### src/rtl/prewish_pkg.sv
// prewish_pkg
// Shared definitions for the mentor -> blinky strobe/data link.
//   DEFAULT_MASK_W : default blink-mask width
//   state_e        : receiver FSM encoding (IDLE / RUN)
//   MASK_ALT       : alternating pattern shared with the mentor and benches
package prewish_pkg;

    localparam int DEFAULT_MASK_W = 8;

    typedef enum logic {
        IDLE = 1'b0,
        RUN  = 1'b1
    } state_e;

    localparam logic [7:0] MASK_ALT = 8'b10101010;

endpackage

### src/rtl/prewish_prescaler.sv
// prewish_prescaler
// Divides the system clock down to one tick per blink-mask bit.
// Ports:
//   clk    : system clock, rising edge
//   rst_n  : asynchronous active-low reset
//   clear  : forces the count back to 0 (wins over enable)
//   enable : count 0..TICK_DIV-1 while high
//   tick   : one-cycle pulse on the terminal count
module prewish_prescaler #(
    parameter int TICK_DIV = 1500000
) (
    input  logic clk,
    input  logic rst_n,
    input  logic clear,
    input  logic enable,
    output logic tick
);

    localparam int CNT_W = $clog2(TICK_DIV);
    localparam logic [CNT_W-1:0] TERM = CNT_W'(TICK_DIV - 1);

    logic [CNT_W-1:0] cnt_q;
    logic [CNT_W-1:0] cnt_d;
    logic             at_term;

    assign at_term = (cnt_q == TERM);

    // A clear on the terminal-count cycle suppresses the tick, so a
    // coincident reload never also advances the bit index.
    assign tick = enable & ~clear & at_term;

    always_comb begin
        cnt_d = cnt_q;
        if (clear) begin
            cnt_d = '0;
        end else if (enable) begin
            cnt_d = at_term ? '0 : cnt_q + CNT_W'(1);
        end
    end

    always_ff @(posedge clk or negedge rst_n) begin
        if (!rst_n) begin
            cnt_q <= '0;
        end else begin
            cnt_q <= cnt_d;
        end
    end

endmodule

### src/rtl/prewish_blinky_rx.sv
// prewish_blinky_rx
// Receiving end of the mentor -> blinky link. Captures a blink mask on the
// rising edge of STB_I, acknowledges it with a one-cycle ACK_O pulse and
// replays the mask MSB-first onto o_led, one bit per TICK_DIV clocks,
// wrapping forever. A zero mask returns the block to IDLE.
// Ports:
//   CLK_I  : system clock, rising edge
//   RST_I  : asynchronous active-low reset
//   STB_I  : load strobe, rising edge marks a new mask on DAT_I
//   DAT_I  : blink mask
//   ACK_O  : one-cycle load acknowledge
//   o_led  : LED drive, active-high, registered
//   o_busy : high while in RUN, registered
// Build option: define PREWISH_RX_SYNC_EN to pass STB_I/DAT_I through a
// 2-flop synchronizer (adds 2 cycles of latency). Without it the inputs
// must be synchronous to CLK_I.
module prewish_blinky_rx
    import prewish_pkg::*;
#(
    parameter int MASK_W   = DEFAULT_MASK_W,
    parameter int TICK_DIV = 1500000
) (
    input  logic              CLK_I,
    input  logic              RST_I,
    input  logic              STB_I,
    input  logic [MASK_W-1:0] DAT_I,
    output logic              ACK_O,
    output logic              o_led,
    output logic              o_busy
);

    localparam int BIT_W = $clog2(MASK_W);
    localparam logic [BIT_W-1:0] BIT_MSB = BIT_W'(MASK_W - 1);

    logic              stb_s;
    logic [MASK_W-1:0] dat_s;

`ifdef PREWISH_RX_SYNC_EN
    logic [1:0]        stb_sync_q;
    logic [1:0]        stb_sync_d;
    logic [MASK_W-1:0] dat_sync1_q;
    logic [MASK_W-1:0] dat_sync1_d;
    logic [MASK_W-1:0] dat_sync2_q;
    logic [MASK_W-1:0] dat_sync2_d;

    always_comb begin
        stb_sync_d  = {stb_sync_q[0], STB_I};
        dat_sync1_d = DAT_I;
        dat_sync2_d = dat_sync1_q;
    end

    always_ff @(posedge CLK_I or negedge RST_I) begin
        if (!RST_I) begin
            stb_sync_q  <= '0;
            dat_sync1_q <= '0;
            dat_sync2_q <= '0;
        end else begin
            stb_sync_q  <= stb_sync_d;
            dat_sync1_q <= dat_sync1_d;
            dat_sync2_q <= dat_sync2_d;
        end
    end

    assign stb_s = stb_sync_q[1];
    assign dat_s = dat_sync2_q;
`else
    assign stb_s = STB_I;
    assign dat_s = DAT_I;
`endif

    state_e            state_q;
    state_e            state_d;
    logic [MASK_W-1:0] mask_q;
    logic [MASK_W-1:0] mask_d;
    logic [BIT_W-1:0]  bit_idx_q;
    logic [BIT_W-1:0]  bit_idx_d;
    logic              stb_prev_q;
    logic              stb_prev_d;
    logic              ack_q;
    logic              ack_d;
    logic              led_q;
    logic              led_d;
    logic              busy_q;
    logic              busy_d;

    logic load;
    logic tick;
    logic pre_clear;
    logic pre_enable;

    // A held strobe produces a single load: only the low-to-high transition counts.
    assign load = stb_s & ~stb_prev_q;

    // The prescaler sits at 0 in IDLE and restarts on every load.
    assign pre_enable = (state_q == RUN);
    assign pre_clear  = load | (state_q != RUN);

    prewish_prescaler #(
        .TICK_DIV (TICK_DIV)
    ) u_prescaler (
        .clk    (CLK_I),
        .rst_n  (RST_I),
        .clear  (pre_clear),
        .enable (pre_enable),
        .tick   (tick)
    );

    always_comb begin
        state_d    = state_q;
        mask_d     = mask_q;
        bit_idx_d  = bit_idx_q;
        stb_prev_d = stb_s;
        ack_d      = 1'b0;

        case (state_q)
            IDLE: begin
                if (load) begin
                    ack_d = 1'b1;
                    if (dat_s != '0) begin
                        state_d   = RUN;
                        mask_d    = dat_s;
                        bit_idx_d = BIT_MSB;
                    end
                end
            end
            RUN: begin
                if (load) begin
                    ack_d     = 1'b1;
                    bit_idx_d = BIT_MSB;
                    if (dat_s != '0) begin
                        mask_d = dat_s;
                    end else begin
                        state_d = IDLE;
                        mask_d  = '0;
                    end
                end else if (tick) begin
                    bit_idx_d = (bit_idx_q == '0) ? BIT_MSB : bit_idx_q - BIT_W'(1);
                end
            end
            default: begin
                state_d = IDLE;
            end
        endcase

        // Outputs are computed from next-state values so the new MSB appears
        // on the same edge that captures the mask.
        busy_d = (state_d == RUN);
        led_d  = (state_d == RUN) ? mask_d[bit_idx_d] : 1'b0;
    end

    always_ff @(posedge CLK_I or negedge RST_I) begin
        if (!RST_I) begin
            state_q    <= IDLE;
            mask_q     <= '0;
            bit_idx_q  <= BIT_MSB;
            stb_prev_q <= 1'b0;
            ack_q      <= 1'b0;
            led_q      <= 1'b0;
            busy_q     <= 1'b0;
        end else begin
            state_q    <= state_d;
            mask_q     <= mask_d;
            bit_idx_q  <= bit_idx_d;
            stb_prev_q <= stb_prev_d;
            ack_q      <= ack_d;
            led_q      <= led_d;
            busy_q     <= busy_d;
        end
    end

    assign ACK_O  = ack_q;
    assign o_led  = led_q;
    assign o_busy = busy_q;

endmodule

### config.mk
export PLATFORM = asap7
export DESIGN_NAME = prewish_blinky_rx
export DESIGN_NICKNAME = d
export VERILOG_FILES = /design/src/rtl/prewish_pkg.sv /design/src/rtl/prewish_prescaler.sv /design/src/rtl/prewish_blinky_rx.sv
export SDC_FILE = /design/constraint.sdc
export NUM_CORES = 1
export LEC_CHECK = 0
export BUFFER_PORTS_ARGS = -buffer_cell BUFx2_ASAP7_75t_R
export CORE_MARGIN = 1
export CORE_UTILIZATION = 64
export CORNER = WC
export DETAILED_ROUTE_END_ITERATION = 6
export GPL_TIMING_DRIVEN = 0
export PLACE_DENSITY = 0.88
export SLEW_MARGIN = 15
export SYNTH_ARGS = -nofsm -noshare
export SYNTH_HDL_FRONTEND = slang
export SYNTH_SLANG_ARGS = --single-unit
### constraint.sdc
# times in ps, capacitances in fF
create_clock -name CLK_I -period 959 [get_ports CLK_I]
set_input_delay 191.8 -clock CLK_I [delete_from_list [all_inputs] [get_ports CLK_I]]
set_output_delay 191.8 -clock CLK_I [all_outputs]
set_load 2 [all_outputs]
### asap7_excerpts/config.mk
# From asap7/config.mk (excerpt)
# The design's config.mk overrides what is set with ?=.
export DONT_USE_CELLS          = *x1p*_ASAP7* *xp*_ASAP7*
export DONT_USE_CELLS          += SDF* ICG*
export PLACE_DENSITY ?= 0.60
export MIN_ROUTING_LAYER       ?= M2
export MIN_CLK_ROUTING_LAYER   ?= M4
export MAX_ROUTING_LAYER       ?= M7
### asap7_excerpts/tech.lef
# From asap7/lef/asap7_tech_1x_201209.lef (excerpt)
LAYER M2
  TYPE ROUTING ;
  DIRECTION HORIZONTAL ;
  WIDTH 0.018 ;
  PITCH 0.045 0.036 ;
END M2
LAYER M3
  TYPE ROUTING ;
  DIRECTION VERTICAL ;
  PITCH 0.036 ;
  WIDTH 0.018 ;
END M3
LAYER M4
  TYPE ROUTING ;
  DIRECTION HORIZONTAL ;
  PITCH 0.048 ;
  WIDTH 0.024 ;
END M4
LAYER M5
  TYPE ROUTING ;
  DIRECTION VERTICAL ;
  PITCH 0.048 ;
  WIDTH 0.024 ;
END M5
LAYER M6
  TYPE ROUTING ;
  DIRECTION HORIZONTAL ;
  PITCH 0.064 ;
  WIDTH 0.032 ;
END M6
LAYER M7
  TYPE ROUTING ;
  DIRECTION VERTICAL ;
  PITCH 0.064 ;
  WIDTH 0.032 ;
  TYPE ROUTING ;
  DIRECTION VERTICAL ;
END M7
# From asap7/lef/asap7sc7p5t_28_R_1x_220121a.lef (excerpt)
SITE asap7sc7p5t
  CLASS CORE ;
  SIZE 0.054 BY 0.270 ;
END asap7sc7p5t
### asap7_excerpts/setRC.tcl
# From asap7/setRC.tcl (excerpt)
# Resistance in kohm and capacitance in fF, per um of wire. Final timing uses extracted values instead.
set_layer_rc -layer M2 -resistance 4.62311E-02 -capacitance 1.84542E-01
set_layer_rc -layer M3 -resistance 3.63251E-02 -capacitance 1.53955E-01
set_layer_rc -layer M4 -resistance 2.03083E-02 -capacitance 1.89434E-01
set_layer_rc -layer M5 -resistance 1.93005E-02 -capacitance 1.71593E-01
set_layer_rc -layer M6 -resistance 1.18619E-02 -capacitance 1.76146E-01
set_layer_rc -layer M7 -resistance 1.25311E-02 -capacitance 1.47030E-01
set_wire_rc -signal -resistance 3.23151E-02 -capacitance 1.73323E-01
set_wire_rc -clock -resistance 5.13971E-02 -capacitance 1.44549E-01
### asap7_excerpts/cells.lib
/* An excerpt, not the whole library; the values are those that the flow read. It holds, for a
   selection of cell families, the type with the most total area after synthesis (run 1). Some cells
   of the worst setup path after layout (run 1) are included. Delay tables are given for some arcs
   of that path, cut to the rows and columns near its slews and loads. The other tables are samples,
   cut to their first index points. All files have the units and conditions of the first. Other
   cells, attributes and tables are omitted. */
/* asap7/lib/NLDM/asap7sc7p5t_AO_RVT_SS_nldm_211120.lib.gz */
library (asap7sc7p5t_AO_RVT_SS_nldm_211120) {
  delay_model : table_lookup;
  capacitive_load_unit (1,ff);
  leakage_power_unit : "1pW";
  time_unit : "1ps";
  voltage_unit : "1V";
  input_threshold_pct_fall : 50;
  input_threshold_pct_rise : 50;
  nom_temperature : 100;
  nom_voltage : 0.63;
  output_threshold_pct_fall : 50;
  output_threshold_pct_rise : 50;
  slew_lower_threshold_pct_fall : 10;
  slew_lower_threshold_pct_rise : 10;
  slew_upper_threshold_pct_fall : 90;
  slew_upper_threshold_pct_rise : 90;
  operating_conditions (PVT_0P63V_100C) {
    process : 1;
    temperature : 100;
    voltage : 0.63;
  }
  cell (AO32x1_ASAP7_75t_R) {
    area : 0.11664;
    leakage_power () {
      value : 1602.66;
    }
    pin (Y) {
      direction : output;
      function : "(A1 * A2 * A3) + (B1 * B2)";
      max_capacitance : 46.08;
    }
    pin (A1) {
      direction : input;
      capacitance : 0.466978;
    }
    pin (A2) {
      direction : input;
      capacitance : 0.382854;
    }
    pin (A3) {
      direction : input;
      capacitance : 0.431154;
    }
    pin (B1) {
      direction : input;
      capacitance : 0.415392;
    }
    pin (B2) {
      direction : input;
      capacitance : 0.373094;
    }
  }
}
/* asap7/lib/NLDM/asap7sc7p5t_INVBUF_RVT_SS_nldm_220122.lib.gz */
library (asap7sc7p5t_INVBUF_RVT_SS_nldm_211120) {
  cell (BUFx2_ASAP7_75t_R) {
    area : 0.0729;
    leakage_power () {
      value : 1885.9;
    }
    pin (Y) {
      direction : output;
      function : "A";
      max_capacitance : 92.16;
    }
    pin (A) {
      direction : input;
      capacitance : 0.5065;
    }
  }
  cell (INVx1_ASAP7_75t_R) {
    area : 0.04374;
    leakage_power () {
      value : 707.158;
    }
    pin (Y) {
      direction : output;
      function : "!A";
      max_capacitance : 46.08;
    }
    pin (A) {
      direction : input;
      capacitance : 0.578766;
    }
  }
}
/* asap7/lib/NLDM/asap7sc7p5t_SEQ_RVT_SS_nldm_220123.lib */
library (asap7sc7p5t_SEQ_RVT_SS_nldm_220123) {
  lu_table_template (delay_template_7x7) {
    variable_1 : input_net_transition;
    variable_2 : total_output_net_capacitance;
  }
  power_lut_template (passive_power_template_7x1) {
    variable_1 : input_transition_time;
  }
  cell (DFFASRHQNx1_ASAP7_75t_R) {
    area : 0.37908;
    leakage_power () {
      value : 4004.39;
    }
    pin (QN) {
      direction : output;
      function : "IQN";
      max_capacitance : 46.08;
      timing () {
        related_pin : "CLK";
        timing_sense : non_unate;
        timing_type : rising_edge;
        cell_fall (delay_template_7x7) {
          index_1 ("40, 80");
          index_2 ("2.88, 5.76");
          values ( \
            "116.347, 136.878", \
            "127.4, 147.952" \
          );
        }
      }
    }
    pin (CLK) {
      direction : input;
      capacitance : 0.433982;
      internal_power () {
        when : "(!D * !RESETN * !SETN * !QN)";
        rise_power (passive_power_template_7x1) {
          index_1 ("5, 10, 20");
          values ( \
            "0.212268, 0.210696, 0.208206" \
          );
        }
      }
    }
    pin (D) {
      direction : input;
      capacitance : 0.527811;
    }
    pin (RESETN) {
      direction : input;
      capacitance : 0.704025;
    }
    pin (SETN) {
      direction : input;
      capacitance : 1.02641;
    }
    ff (IQN,IQNN) {
      clear : "!SETN";
      clocked_on : "CLK";
      next_state : "!D";
      preset : "!RESETN";
    }
  }
}
/* asap7/lib/NLDM/asap7sc7p5t_SIMPLE_RVT_SS_nldm_211120.lib.gz */
library (asap7sc7p5t_SIMPLE_RVT_SS_nldm_211120) {
  lu_table_template (delay_template_7x7_x1) {
    variable_1 : input_net_transition;
    variable_2 : total_output_net_capacitance;
  }
  cell (AND3x2_ASAP7_75t_R) {
    area : 0.10206;
    pin (Y) {
      direction : output;
      function : "(A * B * C)";
      max_capacitance : 92.16;
      timing () {
        related_pin : "C";
        timing_sense : positive_unate;
        timing_type : combinational;
        cell_rise (delay_template_7x7_x1) {
          index_1 ("10, 20, 40");
          index_2 ("1.44, 2.88, 5.76");
          values ( \
            "42.6967, 49.3225, 60.3982", \
            "44.7684, 51.4141, 62.4758", \
            "48.6515, 55.1477, 66.2" \
          );
        }
      }
    }
    pin (A) {
      direction : input;
      capacitance : 0.548068;
    }
    pin (B) {
      direction : input;
      capacitance : 0.509482;
    }
    pin (C) {
      direction : input;
      capacitance : 0.542222;
    }
  }
  cell (NAND2x1_ASAP7_75t_R) {
    area : 0.08748;
    leakage_power () {
      value : 1019.9;
    }
    pin (Y) {
      direction : output;
      function : "(!A) + (!B)";
      max_capacitance : 46.08;
      timing () {
        related_pin : "B";
        timing_sense : negative_unate;
        timing_type : combinational;
        cell_rise (delay_template_7x7_x1) {
          index_1 ("20, 40");
          index_2 ("0.72, 1.44, 2.88");
          values ( \
            "17.548, 22.3197, 31.8669", \
            "23.1055, 29.3877, 39.2225" \
          );
        }
      }
    }
    pin (A) {
      direction : input;
      capacitance : 0.924899;
    }
    pin (B) {
      direction : input;
      capacitance : 0.924444;
    }
  }
  cell (OR2x6_ASAP7_75t_R) {
    area : 0.17496;
    pin (Y) {
      direction : output;
      function : "(A) + (B)";
      max_capacitance : 184.32;
      timing () {
        related_pin : "B";
        timing_sense : positive_unate;
        timing_type : combinational;
        cell_fall (delay_template_7x7_x1) {
          index_1 ("20, 40, 80");
          index_2 ("2.88, 5.76, 11.52");
          values ( \
            "43.0826, 47.4323, 54.3738", \
            "48.0145, 52.3541, 59.2607", \
            "56.7041, 61.1636, 68.2437" \
          );
        }
      }
    }
    pin (A) {
      direction : input;
      capacitance : 0.949366;
    }
    pin (B) {
      direction : input;
      capacitance : 0.935059;
    }
  }
  cell (OR3x1_ASAP7_75t_R) {
    area : 0.08748;
    pin (Y) {
      direction : output;
      function : "(A) + (B) + (C)";
      max_capacitance : 46.08;
      timing () {
        related_pin : "C";
        timing_sense : positive_unate;
        timing_type : combinational;
        cell_fall (delay_template_7x7_x1) {
          index_1 ("40, 80");
          index_2 ("1.44, 2.88");
          values ( \
            "55.4759, 64.4735", \
            "61.5917, 70.8082" \
          );
        }
      }
    }
    pin (A) {
      direction : input;
      capacitance : 0.549179;
    }
    pin (B) {
      direction : input;
      capacitance : 0.510903;
    }
    pin (C) {
      direction : input;
      capacitance : 0.511424;
    }
  }
  cell (OR3x2_ASAP7_75t_R) {
    area : 0.10206;
    pin (Y) {
      direction : output;
      function : "(A) + (B) + (C)";
      max_capacitance : 92.16;
      timing () {
        related_pin : "C";
        timing_sense : positive_unate;
        timing_type : combinational;
        cell_fall (delay_template_7x7_x1) {
          index_1 ("20, 40");
          index_2 ("2.88, 5.76");
          values ( \
            "63.8102, 73.986", \
            "67.4627, 77.6124" \
          );
        }
      }
    }
    pin (A) {
      direction : input;
      capacitance : 0.54974;
    }
    pin (B) {
      direction : input;
      capacitance : 0.50876;
    }
    pin (C) {
      direction : input;
      capacitance : 0.538296;
    }
  }
}
Word-level counts from Yosys, hierarchy flattened
Index checks and enable logic that the tools add are counted.
Storage, ports and cells
  output and inout bits: 3
  input port bits: 11
  bits in latches: 0
  bits in writable memories: 0
  bits in registers: 36
  ROM bits: 0
  memories: 0
Cells by class
  equal/unequal tests: 1
  div/mod/pow operators: 0
  muxes and demuxes: 22
  add/sub/neg operators: 2
  bitwise gates (word level): 7
  reductions and logical operators: 3
  magnitude comparators: 1
  $mul: 0
  shift operators: 0
Operator list (number)
  $mux 21: 3
  $mux 8: 4
  $add 21x1->21 const B: 1
  $eq 21x21->1 const B: 1
  $pmux 8 s2: 1
  $mux 3: 5
  $reduce_bool 8->1: 1
  $mux 1: 6
  $pmux 3 s2: 1
  $lt 3x4->1 const B: 1
  $and 1x1->1: 3
  $bmux 1 s3: 1
  $logic_not 3->1: 1
  $not 1->1: 3
  $sub 3x1->3 const B: 1
  $pmux 1 s2: 1
  $reduce_bool 2->1: 1
  $or 1x1->1: 1

Longest topological paths before layout
Gate-level depths: netlist (run 1).
  word-level depth: 12
  mapped depth: 11
  depth with buffers taken out: 8

Cells and area by module
From an unflattened synthesis (run 1), not the netlist that was laid out.
Unflattened totals
  cells, all modules: 228
  area total of the unflattened synthesis: 31.930 um^2
By module, submodules not included
  prewish_prescaler: cells each 140, area each 19.304 um^2, instances 1
  prewish_blinky_rx: cells each 88, area each 12.626 um^2, instances 1

Worst setup path before layout (run 1)
Ideal clock, no wire load.
  path type: reg-to-reg
  start point: reg u_prescaler.cnt_q[0]
  end point: reg u_prescaler.cnt_q[18]
  clock period less this slack: 672.1 ps
  setup slack: 286.9 ps
  arrival: 637.1 ps
  library setup time: 35.0 ps
  buffers on the path: 0
  cell stages (with the launch flop): 9
  required time: 924.0 ps
  cell sequence: DFFASRHQNx1 > OR5x2 > OR5x2 > OR5x2 > OR2x6 > OR3x2 > OR3x1 > NAND2x1 > AND3x2
On the way
  longest elaborated chain between the ends: 4
RTL lines
  start: declaration: line prewish_prescaler.sv:22  | logic [CNT_W-1:0] cnt_q;
  start signal: assignment: line prewish_prescaler.sv:45  | cnt_q <= cnt_d;
  $add 21x1->21 / $eq 21x21->1 (equally long branches): line prewish_prescaler.sv:37, prewish_prescaler.sv:26
  $mux 21 (*): line prewish_prescaler.sv:37  | cnt_d = at_term ? '0 : cnt_q + CNT_W'(1);
  $mux 21 (*): line prewish_prescaler.sv:36  | end else if (enable) begin
  $mux 21 (*): line prewish_prescaler.sv:34  | if (clear) begin
  named net u_prescaler.cnt_d[18]: line prewish_prescaler.sv:23  | logic [CNT_W-1:0] cnt_d;
The timed path passes the listed nets; every way through them passes the cells marked *. The select of a mux whose other input is x is not followed.
A chain may end at the register's enable or synchronous reset.

Worst setup path after layout (run 1)
Ends and elaborated chain as after synthesis.

The excerpt's cells in the synthesized netlist (run 1)
Instances and area
  DFFASRHQNx1: number 36, area of all instances 13.647 um^2
  NAND2x1: number 17, area of all instances 1.487 um^2
  AO32x1: number 9, area of all instances 1.050 um^2
  BUFx2: number 14, area of all instances 1.021 um^2
  INVx1: number 21, area of all instances 0.919 um^2
  OR3x1: number 10, area of all instances 0.875 um^2
  AND3x2: number 7, area of all instances 0.714 um^2
  OR3x2: number 2, area of all instances 0.204 um^2
  OR2x6: number 1, area of all instances 0.175 um^2
  types not in the excerpt (18): number 65, area of all instances 6.838 um^2
  total: number 182, area of all instances 26.929 um^2

Slew, load and delay along the final worst setup path (run 1)
Loads are pin plus wire capacitance. Wire resistance can move a delay away from a plain table lookup.
Launch
  path type: reg-to-reg
  clock arrival at the launching flip-flop: 76.3 ps
Arc by arc
  DFFASRHQNx1: timing arc CLK to QN, edges rise to fall, input wire delay 0.0 ps, input slew 47.0 ps, load capacitance 3.88 fF, cell delay 125.1 ps, output arrival 201.4 ps
  OR5x2: timing arc E to Y, edges fall to fall, input wire delay 0.5 ps, input slew 71.9 ps, load capacitance 3.76 fF, cell delay 108.7 ps, output arrival 310.6 ps
  OR5x2: timing arc E to Y, edges fall to fall, input wire delay 0.6 ps, input slew 46.7 ps, load capacitance 3.36 fF, cell delay 103.9 ps, output arrival 415.1 ps
  OR5x2: timing arc E to Y, edges fall to fall, input wire delay 0.4 ps, input slew 44.1 ps, load capacitance 2.87 fF, cell delay 101.4 ps, output arrival 516.9 ps
  OR2x6: timing arc B to Y, edges fall to fall, input wire delay 0.3 ps, input slew 40.9 ps, load capacitance 3.66 fF, cell delay 49.2 ps, output arrival 566.4 ps
  OR3x2: timing arc C to Y, edges fall to fall, input wire delay 0.5 ps, input slew 20.6 ps, load capacitance 4.45 fF, cell delay 69.3 ps, output arrival 636.2 ps
  OR3x1: timing arc C to Y, edges fall to fall, input wire delay 0.4 ps, input slew 40.4 ps, load capacitance 1.78 fF, cell delay 57.6 ps, output arrival 694.2 ps
  NAND2x1: timing arc B to Y, edges fall to rise, input wire delay 0.1 ps, input slew 30.6 ps, load capacitance 0.65 fF, cell delay 20.0 ps, output arrival 714.3 ps
  AND3x2: timing arc C to Y, edges rise to rise, input wire delay 0.1 ps, input slew 27.7 ps, load capacitance 0.82 fF, cell delay 43.4 ps, output arrival 757.7 ps
End of the path
  arrival: 757.8 ps
  required time: 1008.4 ps
  setup slack: 250.5 ps

==> results of run 1 <==
-- sequential cells by signal, summed over array words and instances, names as in the netlist --
signal,cells
o_busy,1
ACK_O,1
mask_q,8
u_prescaler.cnt_q,21
stb_prev_q,1
o_led,1
bit_idx_q,3
-- per-stage QoR --
step	setup slack [ps]	power (W)	instance area, sq um	std cells	utilization (%)
detailed placement	262.6	0.00004534	30.75	276	77.06
floorplan	286.9	0.00004219	28.46	217	-
CTS	253.2	0.00006356	31.39	283	78.66
finish	250.5	0.00006341	31.39	283	78.66
global placement	270.6	0.00004494	30.75	276	77.06
global route	241.0	0.00006567	31.39	283	78.66
-- where the power goes --
group	switching [W]	internal (W)	total, W
Sequential	0.00000166	0.0000262	0.0000280
Combinational	0.00000793	0.00000857	0.0000167
Clock	0.0000104	0.00000836	0.0000187
Total	0.0000200	0.0000432	0.0000634
-- cell type report --
cell class	count	area, sq um	area share (%)
multi-input cells	109	11.15	35.53
well taps	46	1.341	4.273
flip-flops and latches	36	13.65	43.47
clock buffers	7	0.6415	2.044
tie cells	36	1.575	5.016
inverters	21	0.9185	2.926
repair buffers	13	0.9477	3.019
plain buffers	15	1.166	3.716
-- cells by family (layout without fill, tap and decap cells) --
kind of cell | after synthesis | in the layout | synth area share [%]
AOI/OAI and AO/OA | 28 | 28 | 12.29
buffers and inverters | 36 | 56 | 7.742
xor gates and xnor gates | 2 | 2 | 1.191
other | 1 | 36 | 0.1624
and+or+nand+nor | 79 | 79 | 27.94
DFF | 36 | 36 | 50.68
-- cell usage in the layout (no fill, tap or decap) --
master / n
DFFASRHQNx1_ASAP7_75t_R: 36
TIEHIx1_ASAP7_75t_R: 36
BUFx2_ASAP7_75t_R: 33
INVx1_ASAP7_75t_R: 21
NAND2x1_ASAP7_75t_R: 17
OR3x1_ASAP7_75t_R: 10
OR4x1_ASAP7_75t_R: 9
AND3x1_ASAP7_75t_R: 9
AO32x1_ASAP7_75t_R: 9
AND2x2_ASAP7_75t_R: 8
OR2x2_ASAP7_75t_R: 8
AND3x2_ASAP7_75t_R: 7
OAI21x1_ASAP7_75t_R: 5
OA211x2_ASAP7_75t_R: 4
AO21x1_ASAP7_75t_R: 4
OR5x2_ASAP7_75t_R: 3
OA21x2_ASAP7_75t_R: 3
OR3x2_ASAP7_75t_R: 2
XOR2x2_ASAP7_75t_R: 2
NOR2x1_ASAP7_75t_R: 2
OR5x1_ASAP7_75t_R: 2
BUFx6f_ASAP7_75t_R: 1
OR2x6_ASAP7_75t_R: 1
AOI21x1_ASAP7_75t_R: 1
AOI221x1_ASAP7_75t_R: 1
NOR3x1_ASAP7_75t_R: 1
AO211x2_ASAP7_75t_R: 1
BUFx10_ASAP7_75t_R: 1
-- per-layer routing --
metal / global-route usage, % / vias to the layer above / wire length [um]
M1: - / 696 / -
M2: 17.88 / 989 / 147
M3: 16.94 / 113 / 228
M4: 2.561 / 16 / 40
M5: 2.813 / 0 / 13
M6: 0 / 0 / 0
M7: 0 / - / 0
-- final timing paths --
kind	end	slack (ps)	cells after the start
worst max-delay path	u_prescaler.cnt_q[18]$_DFF_PN0_	251	8
worst min-delay path	u_prescaler.cnt_q[18]$_DFF_PN0_	105	2
worst max register to register	u_prescaler.cnt_q[18]$_DFF_PN0_	251	8
worst min register to register	u_prescaler.cnt_q[18]$_DFF_PN0_	105	2
max in group asynchronous	bit_idx_q[0]$_DFF_PN1_	696	1
min in group asynchronous	u_prescaler.cnt_q[4]$_DFF_PN0_	153	1
-- worst register-to-register path, delay by kind of cell (launching register included) --
| family | cells | stage delay, ps |
|---|---|---|
| flops | 1 | 125 |
| simple gates | 8 | 556 |
==> report_table.html, run 1 <==
<table>
<tr><th>Metric</th><th>Value</th></tr>
<tr><th colspan="2">STA</th></tr>
<tr><td>Final worst path period share</td><td>73.88%</td></tr>
<tr><td>Sum of negative setup slack</td><td>0 ps</td></tr>
<tr><td>Max-slew violation total from the final report</td><td>0</td></tr>
<tr><td>Skew final</td><td>between 6 and 7 ps</td></tr>
<tr><td>Setup-failing EPs final</td><td>0</td></tr>
<tr><td>Rel. slew slack</td><td>between 20% and 30%</td></tr>
<tr><td>Final min period</td><td>708.5 ps</td></tr>
<tr><td>Worst Hold Slack</td><td>104.6 ps</td></tr>
<tr><td>Final hold violations</td><td>0</td></tr>
<tr><td>Unrepaired setup endpoints after global routing</td><td>no</td></tr>
<tr><td>Slew of the pin with the lowest slew margin</td><td>around 240 ps</td></tr>
<tr><td>Upper clock frequency limit</td><td>1.412 GHz</td></tr>
<tr><th colspan="2">Global route</th></tr>
<tr><td>Global-route usage over all layers</td><td>approximately 8.2%</td></tr>
<tr><td>Total overflow reported by the global router</td><td>0</td></tr>
<tr><td>Wire length of the first global-routing pass</td><td>approximately 730 um</td></tr>
<tr><td>Largest net degree at the start of global routing</td><td>37</td></tr>
<tr><td>Via count of the first global-routing pass</td><td>1,680</td></tr>
<tr><th colspan="2">CTS</th></tr>
<tr><td>Clock root buffer master</td><td>BUFx2_ASAP7_75t_R</td></tr>
<tr><td>H-tree levels</td><td>2</td></tr>
<tr><td>Number of hold buffers added after cts</td><td>0</td></tr>
<tr><td>CTS tree</td><td>done</td></tr>
<tr><td>Worst-Skew Late Latency</td><td>~76 ps</td></tr>
<tr><td>Longest Clk Path Bufs</td><td>2</td></tr>
<tr><td>Number of buffers created by CTS</td><td>5</td></tr>
<tr><td>Clock transition at the registers of the reported paths</td><td>47 ps</td></tr>
<tr><td>Clock sink total</td><td>36</td></tr>
<tr><td>Setup bufs post-CTS</td><td>0</td></tr>
<tr><td>CTS-repair resized insts</td><td>0</td></tr>
<tr><th colspan="2">Layout</th></tr>
<tr><td>Layout fillers</td><td>between 150 and 200</td></tr>
<tr><td>Antenna diode count</td><td>0</td></tr>
<tr><td>Number of nets in the finished design</td><td>248</td></tr>
<tr><td>Area Overhead vs Synth</td><td>16.57%</td></tr>
<tr><td>Layout cell share with drive strength beyond 1</td><td>a little under a third</td></tr>
<tr><th colspan="2">Worst setup path</th></tr>
<tr><td>Maximum fanout along the worst path</td><td>5</td></tr>
<tr><td>Cell Chain, Critical Path</td><td>OR5x2, OR5x2, OR5x2, OR2x6, OR3x2, OR3x1, NAND2x1, AND3x2</td></tr>
<tr><td>CP top delay family</td><td>simple AND/OR/NAND/NOR gates</td></tr>
<tr><td>Endpoint required time on the critical path</td><td>1008 ps</td></tr>
<tr><td>Data arrival time of the worst path</td><td>758 ps</td></tr>
<tr><td>Launching point of the worst reg2reg path</td><td>u_prescaler.cnt_q[0]$_DFF_PN0_</td></tr>
<tr><td>Kind of start point of the critical path</td><td>flop</td></tr>
<tr><td>Worst Setup SP</td><td>u_prescaler.cnt_q[0]$_DFF_PN0_</td></tr>
<tr><td>Type of the setup path with the least slack</td><td>reg -&gt; reg</td></tr>
<tr><td>Most frequent CP cell</td><td>OR5x2_ASAP7_75t_R</td></tr>
<tr><td>Worst stage delay on the critical path</td><td>~130 ps</td></tr>
<tr><td>Kind of end point of the critical path</td><td>flop</td></tr>
<tr><td>Standard cell with the maximum stage delay on the critical path</td><td>DFFASRHQNx1_ASAP7_75t_R</td></tr>
<tr><td>CP bufs+invs</td><td>0</td></tr>
<tr><th colspan="2">Drt</th></tr>
<tr><td>Total wirelength of the detailed-routed design</td><td>between 400 and 500 um</td></tr>
<tr><td>Number of detailed-routing iterations run before antenna repair</td><td>3</td></tr>
<tr><td>Via count</td><td>1,814</td></tr>
<tr><td>Routed length per instance</td><td>roughly 1.5 um</td></tr>
<tr><td>DRC marker count from the first detailed-route iteration</td><td>29</td></tr>
<tr><td>Routed vias/inst</td><td>6.410</td></tr>
<tr><td>Remaining number of nets flagged by the antenna check after routing</td><td>0</td></tr>
<tr><td>Post-route DRC violation count</td><td>0</td></tr>
<tr><th colspan="2">Yosys</th></tr>
<tr><td>Number of warnings issued by yosys</td><td>1</td></tr>
<tr><td>Most common cell in the synthesized netlist</td><td>DFFASRHQNx1_ASAP7_75t_R</td></tr>
<tr><td>Most instantiated flip-flop cell in the synthesis netlist</td><td>DFFASRHQNx1_ASAP7_75t_R</td></tr>
<tr><td>FFs w/ async S/R, synth</td><td>100.0%</td></tr>
<tr><td>Dominant cell type by area after synthesis</td><td>DFFASRHQNx1_ASAP7_75t_R</td></tr>
<tr><td>Post-Synthesis Cells</td><td>182</td></tr>
<tr><td>Count of unique library cells instantiated by Yosys</td><td>27</td></tr>
<tr><td>Commonest cells post-synth</td><td>DFFASRHQNx1_ASAP7_75t_R (36), INVx1_ASAP7_75t_R (21), NAND2x1_ASAP7_75t_R (17)</td></tr>
<tr><td>Post-synthesis sequential element count</td><td>36</td></tr>
<tr><td>Register area share after synthesis</td><td>between 50% and 60%</td></tr>
<tr><td>Post-synthesis instance area</td><td>26.93 sq um</td></tr>
<tr><td>Top cells by area in the synthesized netlist</td><td>DFFASRHQNx1_ASAP7_75t_R (51%), NAND2x1_ASAP7_75t_R (5.5%), AO32x1_ASAP7_75t_R (3.9%)</td></tr>
<tr><td>Mean post-synth cell area</td><td>roughly 0.15 sq um</td></tr>
<tr><td>Synth top area share</td><td>50.68%</td></tr>
<tr><th colspan="2">Placement</th></tr>
<tr><td>Sum of net half-perimeters after detailed placement</td><td>323.1 um</td></tr>
<tr><td>Placer Congestion</td><td>about 0.52</td></tr>
<tr><td>Port Buffer Count</td><td>13</td></tr>
<tr><th colspan="2">Floorplan</th></tr>
<tr><td>Effective utilization at floorplan</td><td>67.48%</td></tr>
<tr><td>Total die area</td><td>72.01 sq um</td></tr>
<tr><td>Standard-cell rows</td><td>23</td></tr>
<tr><td>Ports placed on the boundary</td><td>14</td></tr>
<tr><td>Die Height</td><td>8.486 um</td></tr>
<tr><td>Die boundary width</td><td>8.486 um</td></tr>
<tr><td>Core Footprint</td><td>39.91 sq um</td></tr>
<tr><th colspan="2">Min path</th></tr>
<tr><td>Launch instance of the worst min-delay path</td><td>u_prescaler.cnt_q[18]$_DFF_PN0_</td></tr>
<tr><td>Worst min-delay path category</td><td>reg -&gt; reg</td></tr>
<tr><th colspan="2">Power and ir drop</th></tr>
<tr><td>Maximum vdd ir drop</td><td>772.4 uV</td></tr>
<tr><td>Power density of the placed cells</td><td>a little over 2000 nW/um^2</td></tr>
<tr><td>Leak Pwr</td><td>between 200 and 300 nW</td></tr>
<tr><th colspan="2">Job</th></tr>
<tr><td>Max-cap violation count</td><td>0</td></tr>
<tr><th colspan="2">Run status</th></tr>
<tr><td>Result of the run</td><td>finished clean</td></tr>
</table>
Note: power is estimated with default switching activity, not from simulation.
==> inputs of run 2 (changes only) <==
--- a/config.mk
+++ b/config.mk
@@ -7,11 +7,11 @@
 export LEC_CHECK = 0
 export BUFFER_PORTS_ARGS = -buffer_cell BUFx2_ASAP7_75t_R
 export CORE_MARGIN = 1
-export CORE_UTILIZATION = 64
+export CORE_UTILIZATION = 54
 export CORNER = WC
 export DETAILED_ROUTE_END_ITERATION = 6
 export GPL_TIMING_DRIVEN = 0
-export PLACE_DENSITY = 0.88
+export PLACE_DENSITY = 0.79
 export SLEW_MARGIN = 15
 export SYNTH_ARGS = -nofsm -noshare
 export SYNTH_HDL_FRONTEND = slang
==> constraint.sdc (replaced) <==
# times in ps, capacitances in fF
create_clock -name CLK_I -period 600 [get_ports CLK_I]
set_input_delay 120 -clock CLK_I [delete_from_list [all_inputs] [get_ports CLK_I]]
set_output_delay 120 -clock CLK_I [all_outputs]
set_load 2 [all_outputs]
==> report_table.html, run 2 (synthesis results as in run 1) <==
<table>
<tr><th>Metric</th><th>Value</th></tr>
<tr><th colspan="2">Run status</th></tr>
<tr><td>Result of the run</td><td>finished, violations left</td></tr>
<tr><td>Violated checks</td><td>negative setup slack</td></tr>
<tr><th colspan="2">STA</th></tr>
<tr><td>Skew final</td><td>8.289 ps</td></tr>
<tr><td>Final min period</td><td>601.8 ps</td></tr>
<tr><td>Final worst path period share</td><td>100.3%</td></tr>
<tr><td>Max-slew violation total from the final report</td><td>0</td></tr>
<tr><td>Setup-failing EPs final</td><td>2</td></tr>
<tr><td>Rel. slew slack</td><td>24.01%</td></tr>
<tr><td>Unrepaired setup endpoints after global routing</td><td>yes</td></tr>
<tr><td>Slew of the pin with the lowest slew margin</td><td>243.2 ps</td></tr>
<tr><td>Final hold violations</td><td>0</td></tr>
<tr><td>Setup WS post-layout</td><td>-1.805 ps</td></tr>
<tr><td>Upper clock frequency limit</td><td>1.662 GHz</td></tr>
<tr><th colspan="2">Worst setup path</th></tr>
<tr><td>Worst stage delay on the critical path</td><td>102 ps</td></tr>
<tr><td>Launching point of the worst reg2reg path</td><td>u_prescaler.cnt_q[3]$_DFF_PN0_</td></tr>
<tr><td>Maximum fanout along the worst path</td><td>4</td></tr>
<tr><td>Cell Chain, Critical Path</td><td>OR5x2, OR5x2, OR5x2, OR2x6, OR3x2, OR2x2, XOR2x2, AND2x2</td></tr>
<tr><td>Capture instance of the worst register-to-register path</td><td>u_prescaler.cnt_q[20]$_DFF_PN0_</td></tr>
<tr><td>Type of the setup path with the least slack</td><td>reg -&gt; reg</td></tr>
<tr><td>Standard cell with the maximum stage delay on the critical path</td><td>DFFASRHQNx1_ASAP7_75t_R</td></tr>
<tr><td>Kind of end point of the critical path</td><td>flop</td></tr>
<tr><td>Endpoint required time on the critical path</td><td>652 ps</td></tr>
<tr><td>Path depth of the worst reg2reg path</td><td>8</td></tr>
<tr><td>Most frequent CP cell</td><td>OR5x2_ASAP7_75t_R</td></tr>
<tr><td>Data arrival time of the worst path</td><td>654 ps</td></tr>
<tr><td>Kind of start point of the critical path</td><td>flop</td></tr>
<tr><td>R2r setup slk</td><td>-2 ps</td></tr>
<tr><th colspan="2">Global route</th></tr>
<tr><td>Global-route usage over all layers</td><td>under 10%</td></tr>
<tr><td>Via count of the first global-routing pass</td><td>roughly 1,700</td></tr>
<tr><td>Largest net degree at the start of global routing</td><td>37</td></tr>
<tr><td>Total overflow reported by the global router</td><td>0</td></tr>
<tr><td>Wire length of the first global-routing pass</td><td>about 730 um</td></tr>
<tr><th colspan="2">Floorplan</th></tr>
<tr><td>Ports placed on the boundary</td><td>14</td></tr>
<tr><td>Core Footprint</td><td>about 47 sq um</td></tr>
<tr><td>Total die area</td><td>82.10 sq um</td></tr>
<tr><td>Effective utilization at floorplan</td><td>56.83%</td></tr>
<tr><td>Die Height</td><td>just over 9 um</td></tr>
<tr><td>Standard-cell rows</td><td>25</td></tr>
<tr><td>Die boundary width</td><td>9.061 um</td></tr>
<tr><th colspan="2">Layout</th></tr>
<tr><td>FF+latch area</td><td>13.65 sq um</td></tr>
<tr><td>Footprint of the multi-input gates</td><td>between 10 and 15 sq um</td></tr>
<tr><td>Most flop-heavy register</td><td>u_prescaler.cnt_q</td></tr>
<tr><td>Antenna diode count</td><td>0</td></tr>
<tr><td>Layout cell share with drive strength beyond 1</td><td>35.57%</td></tr>
<tr><td>Highest-count cells in the layout ignoring fill and taps</td><td>BUFx2_ASAP7_75t_R (46), DFFASRHQNx1_ASAP7_75t_R (36), TIEHIx1_ASAP7_75t_R (36)</td></tr>
<tr><td>Area Overhead vs Synth</td><td>21.44%</td></tr>
<tr><td>Layout fillers</td><td>around 250</td></tr>
<tr><td>Most common cell after layout, fill and taps aside</td><td>BUFx2_ASAP7_75t_R</td></tr>
<tr><td>Number of nets in the finished design</td><td>263</td></tr>
<tr><td>Flip-flop count of the largest register, all copies and words added</td><td>21</td></tr>
<tr><td>Final instance area</td><td>around 33 sq um</td></tr>
<tr><td>Largest regs</td><td>u_prescaler.cnt_q: 21 flops, mask_q: 8 flops, bit_idx_q: 3 flops</td></tr>
<tr><th colspan="2">CTS</th></tr>
<tr><td>Number of buffers created by CTS</td><td>5</td></tr>
<tr><td>Clock root buffer master</td><td>BUFx2_ASAP7_75t_R</td></tr>
<tr><td>Clock transition at the registers of the reported paths</td><td>52 ps</td></tr>
<tr><td>Longest Clk Path Bufs</td><td>2</td></tr>
<tr><td>Clock sink total</td><td>36</td></tr>
<tr><td>Number of hold buffers added after cts</td><td>0</td></tr>
<tr><td>CTS tree</td><td>done</td></tr>
<tr><td>H-tree levels</td><td>2</td></tr>
<tr><td>Worst-Skew Late Latency</td><td>79 ps</td></tr>
<tr><th colspan="2">Min path</th></tr>
<tr><td>Worst min-delay path category</td><td>in -&gt; reg</td></tr>
<tr><td>Launch instance of the worst min-delay path</td><td>STB_I</td></tr>
<tr><td>Worst hold stages</td><td>1</td></tr>
<tr><td>Endpoint, Worst Hold</td><td>stb_prev_q$_DFF_PN0_</td></tr>
<tr><th colspan="2">Drt</th></tr>
<tr><td>Number of detailed-routing iterations run before antenna repair</td><td>2</td></tr>
<tr><td>Post-route DRC violation count</td><td>0</td></tr>
<tr><td>Routed length per instance</td><td>1.452 um</td></tr>
<tr><td>Routed vias/inst</td><td>6.317</td></tr>
<tr><td>DR WL M3</td><td>215 um</td></tr>
<tr><td>Total wirelength of the detailed-routed design</td><td>~440 um</td></tr>
<tr><td>Total routed wire length on the M2 layer</td><td>162 um</td></tr>
<tr><td>Via count</td><td>1,914</td></tr>
<tr><td>DRC marker count from the first detailed-route iteration</td><td>78</td></tr>
<tr><td>M4 wire length</td><td>47 um</td></tr>
<tr><td>Remaining number of nets flagged by the antenna check after routing</td><td>0</td></tr>
<tr><th colspan="2">Power and ir drop</th></tr>
<tr><td>Internal power</td><td>0.00006975 W</td></tr>
<tr><td>Sequential fraction of design power</td><td>42.6%</td></tr>
<tr><td>Power density of the placed cells</td><td>3166 nW/um^2</td></tr>
<tr><td>Combinational power share</td><td>26.4%</td></tr>
<tr><td>Power share of the clock group</td><td>31.0%</td></tr>
<tr><td>Switching fraction of total power</td><td>32.32%</td></tr>
<tr><td>Leak Pwr</td><td>308.9 nW</td></tr>
<tr><td>Maximum vdd ir drop</td><td>1048 uV</td></tr>
<tr><td>Reported net switching power</td><td>0.00003346 W</td></tr>
<tr><th colspan="2">Placement</th></tr>
<tr><td>Sum of net half-perimeters after detailed placement</td><td>307.4 um</td></tr>
<tr><td>Pre-CTS worst setup slack</td><td>-64.09 ps</td></tr>
<tr><td>Post-placement cell area</td><td>approximately 31 sq um</td></tr>
<tr><td>Port Buffer Count</td><td>13</td></tr>
<tr><td>Placer Congestion</td><td>~0.50</td></tr>
<tr><th colspan="2">Job</th></tr>
<tr><td>Max-cap violation count</td><td>0</td></tr>
</table>
==> run 2: cell count changes in the layout (fill, tap and decap cells not counted), sizes merged <==
| cell | before | now |
|---|---|---|
| BUF | 35 | 50 |
| INV | 21 | 22 |
==> run 2: area by class of cell <==
cell class	instances	share of cell area [%]
Buffer	13	3.121
Clock buffer	7	1.962
Sequential cell	36	41.73
Multi-Input combinational cell	109	34.11
Tap cell	50	4.458
Timing Repair Buffer	30	6.777
Inverter	21	2.809
Clock inverter	1	0.2229
Tie cell	36	4.815
==> run 2: power groups by stage <==
stage	Sequential (W)	Combinational, W	Clock [W]
2_1_floorplan	0.0000455	0.0000217	0
3_3_place_gp	0.0000458	0.0000263	0
3_5_place_dp	0.0000459	0.0000265	0
4_1_cts	0.0000441	0.0000273	0.0000325
5_1_grt	0.0000443	0.0000290	0.0000341
6_report	0.0000441	0.0000274	0.0000321
==> run 2: critical path, delay by kind of cell (launching register included) <==
kind                      cells  cell delay [ps]
and+or+nand+nor               7              424
DFF                           1              102
xor gates and xnor gates      1               49
==> run 2: worst max path at each step <==
stage / from / endpoint / cells past startpoint
after global placement: u_prescaler.cnt_q[1]$_DFF_PN0_ / u_prescaler.cnt_q[18]$_DFF_PN0_ / 8
after CTS: u_prescaler.cnt_q[4]$_DFF_PN0_ / u_prescaler.cnt_q[20]$_DFF_PN0_ / 8
after floorplan: u_prescaler.cnt_q[1]$_DFF_PN0_ / u_prescaler.cnt_q[18]$_DFF_PN0_ / 8
final: u_prescaler.cnt_q[3]$_DFF_PN0_ / u_prescaler.cnt_q[20]$_DFF_PN0_ / 8
after global routing: u_prescaler.cnt_q[2]$_DFF_PN0_ / u_prescaler.cnt_q[20]$_DFF_PN0_ / 8
after detailed placement: u_prescaler.cnt_q[1]$_DFF_PN0_ / u_prescaler.cnt_q[18]$_DFF_PN0_ / 8
==> run 2: timing repair <==
action	CTS	global route
setup buffers	15	3
resized for setup	1	0
setup endpoints to repair	5	3
pin swaps	13	10
==> run 2: layer usage <==
layer | up-vias | track usage (%) | share of wire, %
M7 | - | 0 | 0
M6 | 0 | 0 | 0
M5 | 0 | 2.652 | 3.4
M4 | 15 | 2.482 | 11
M3 | 118 | 13.73 | 49
M2 | 1054 | 16.31 | 37
M1 | 727 | - | -
==> run 2: metrics by stage <==
step                total power [W]  hold slack (ps)  TNS, ps  cells  utilization (%)
CTS                       0.0001039            34.97   -26.74    301            68.83
global route              0.0001075            28.67   -22.79    303            69.02
floorplan                0.00006727            77.16   -78.55    217                -
finish                    0.0001035            36.25   -2.284    303            69.02
detailed placement       0.00007239            105.7   -147.0    280            65.14
global placement         0.00007206            105.2   -140.6    280            65.14
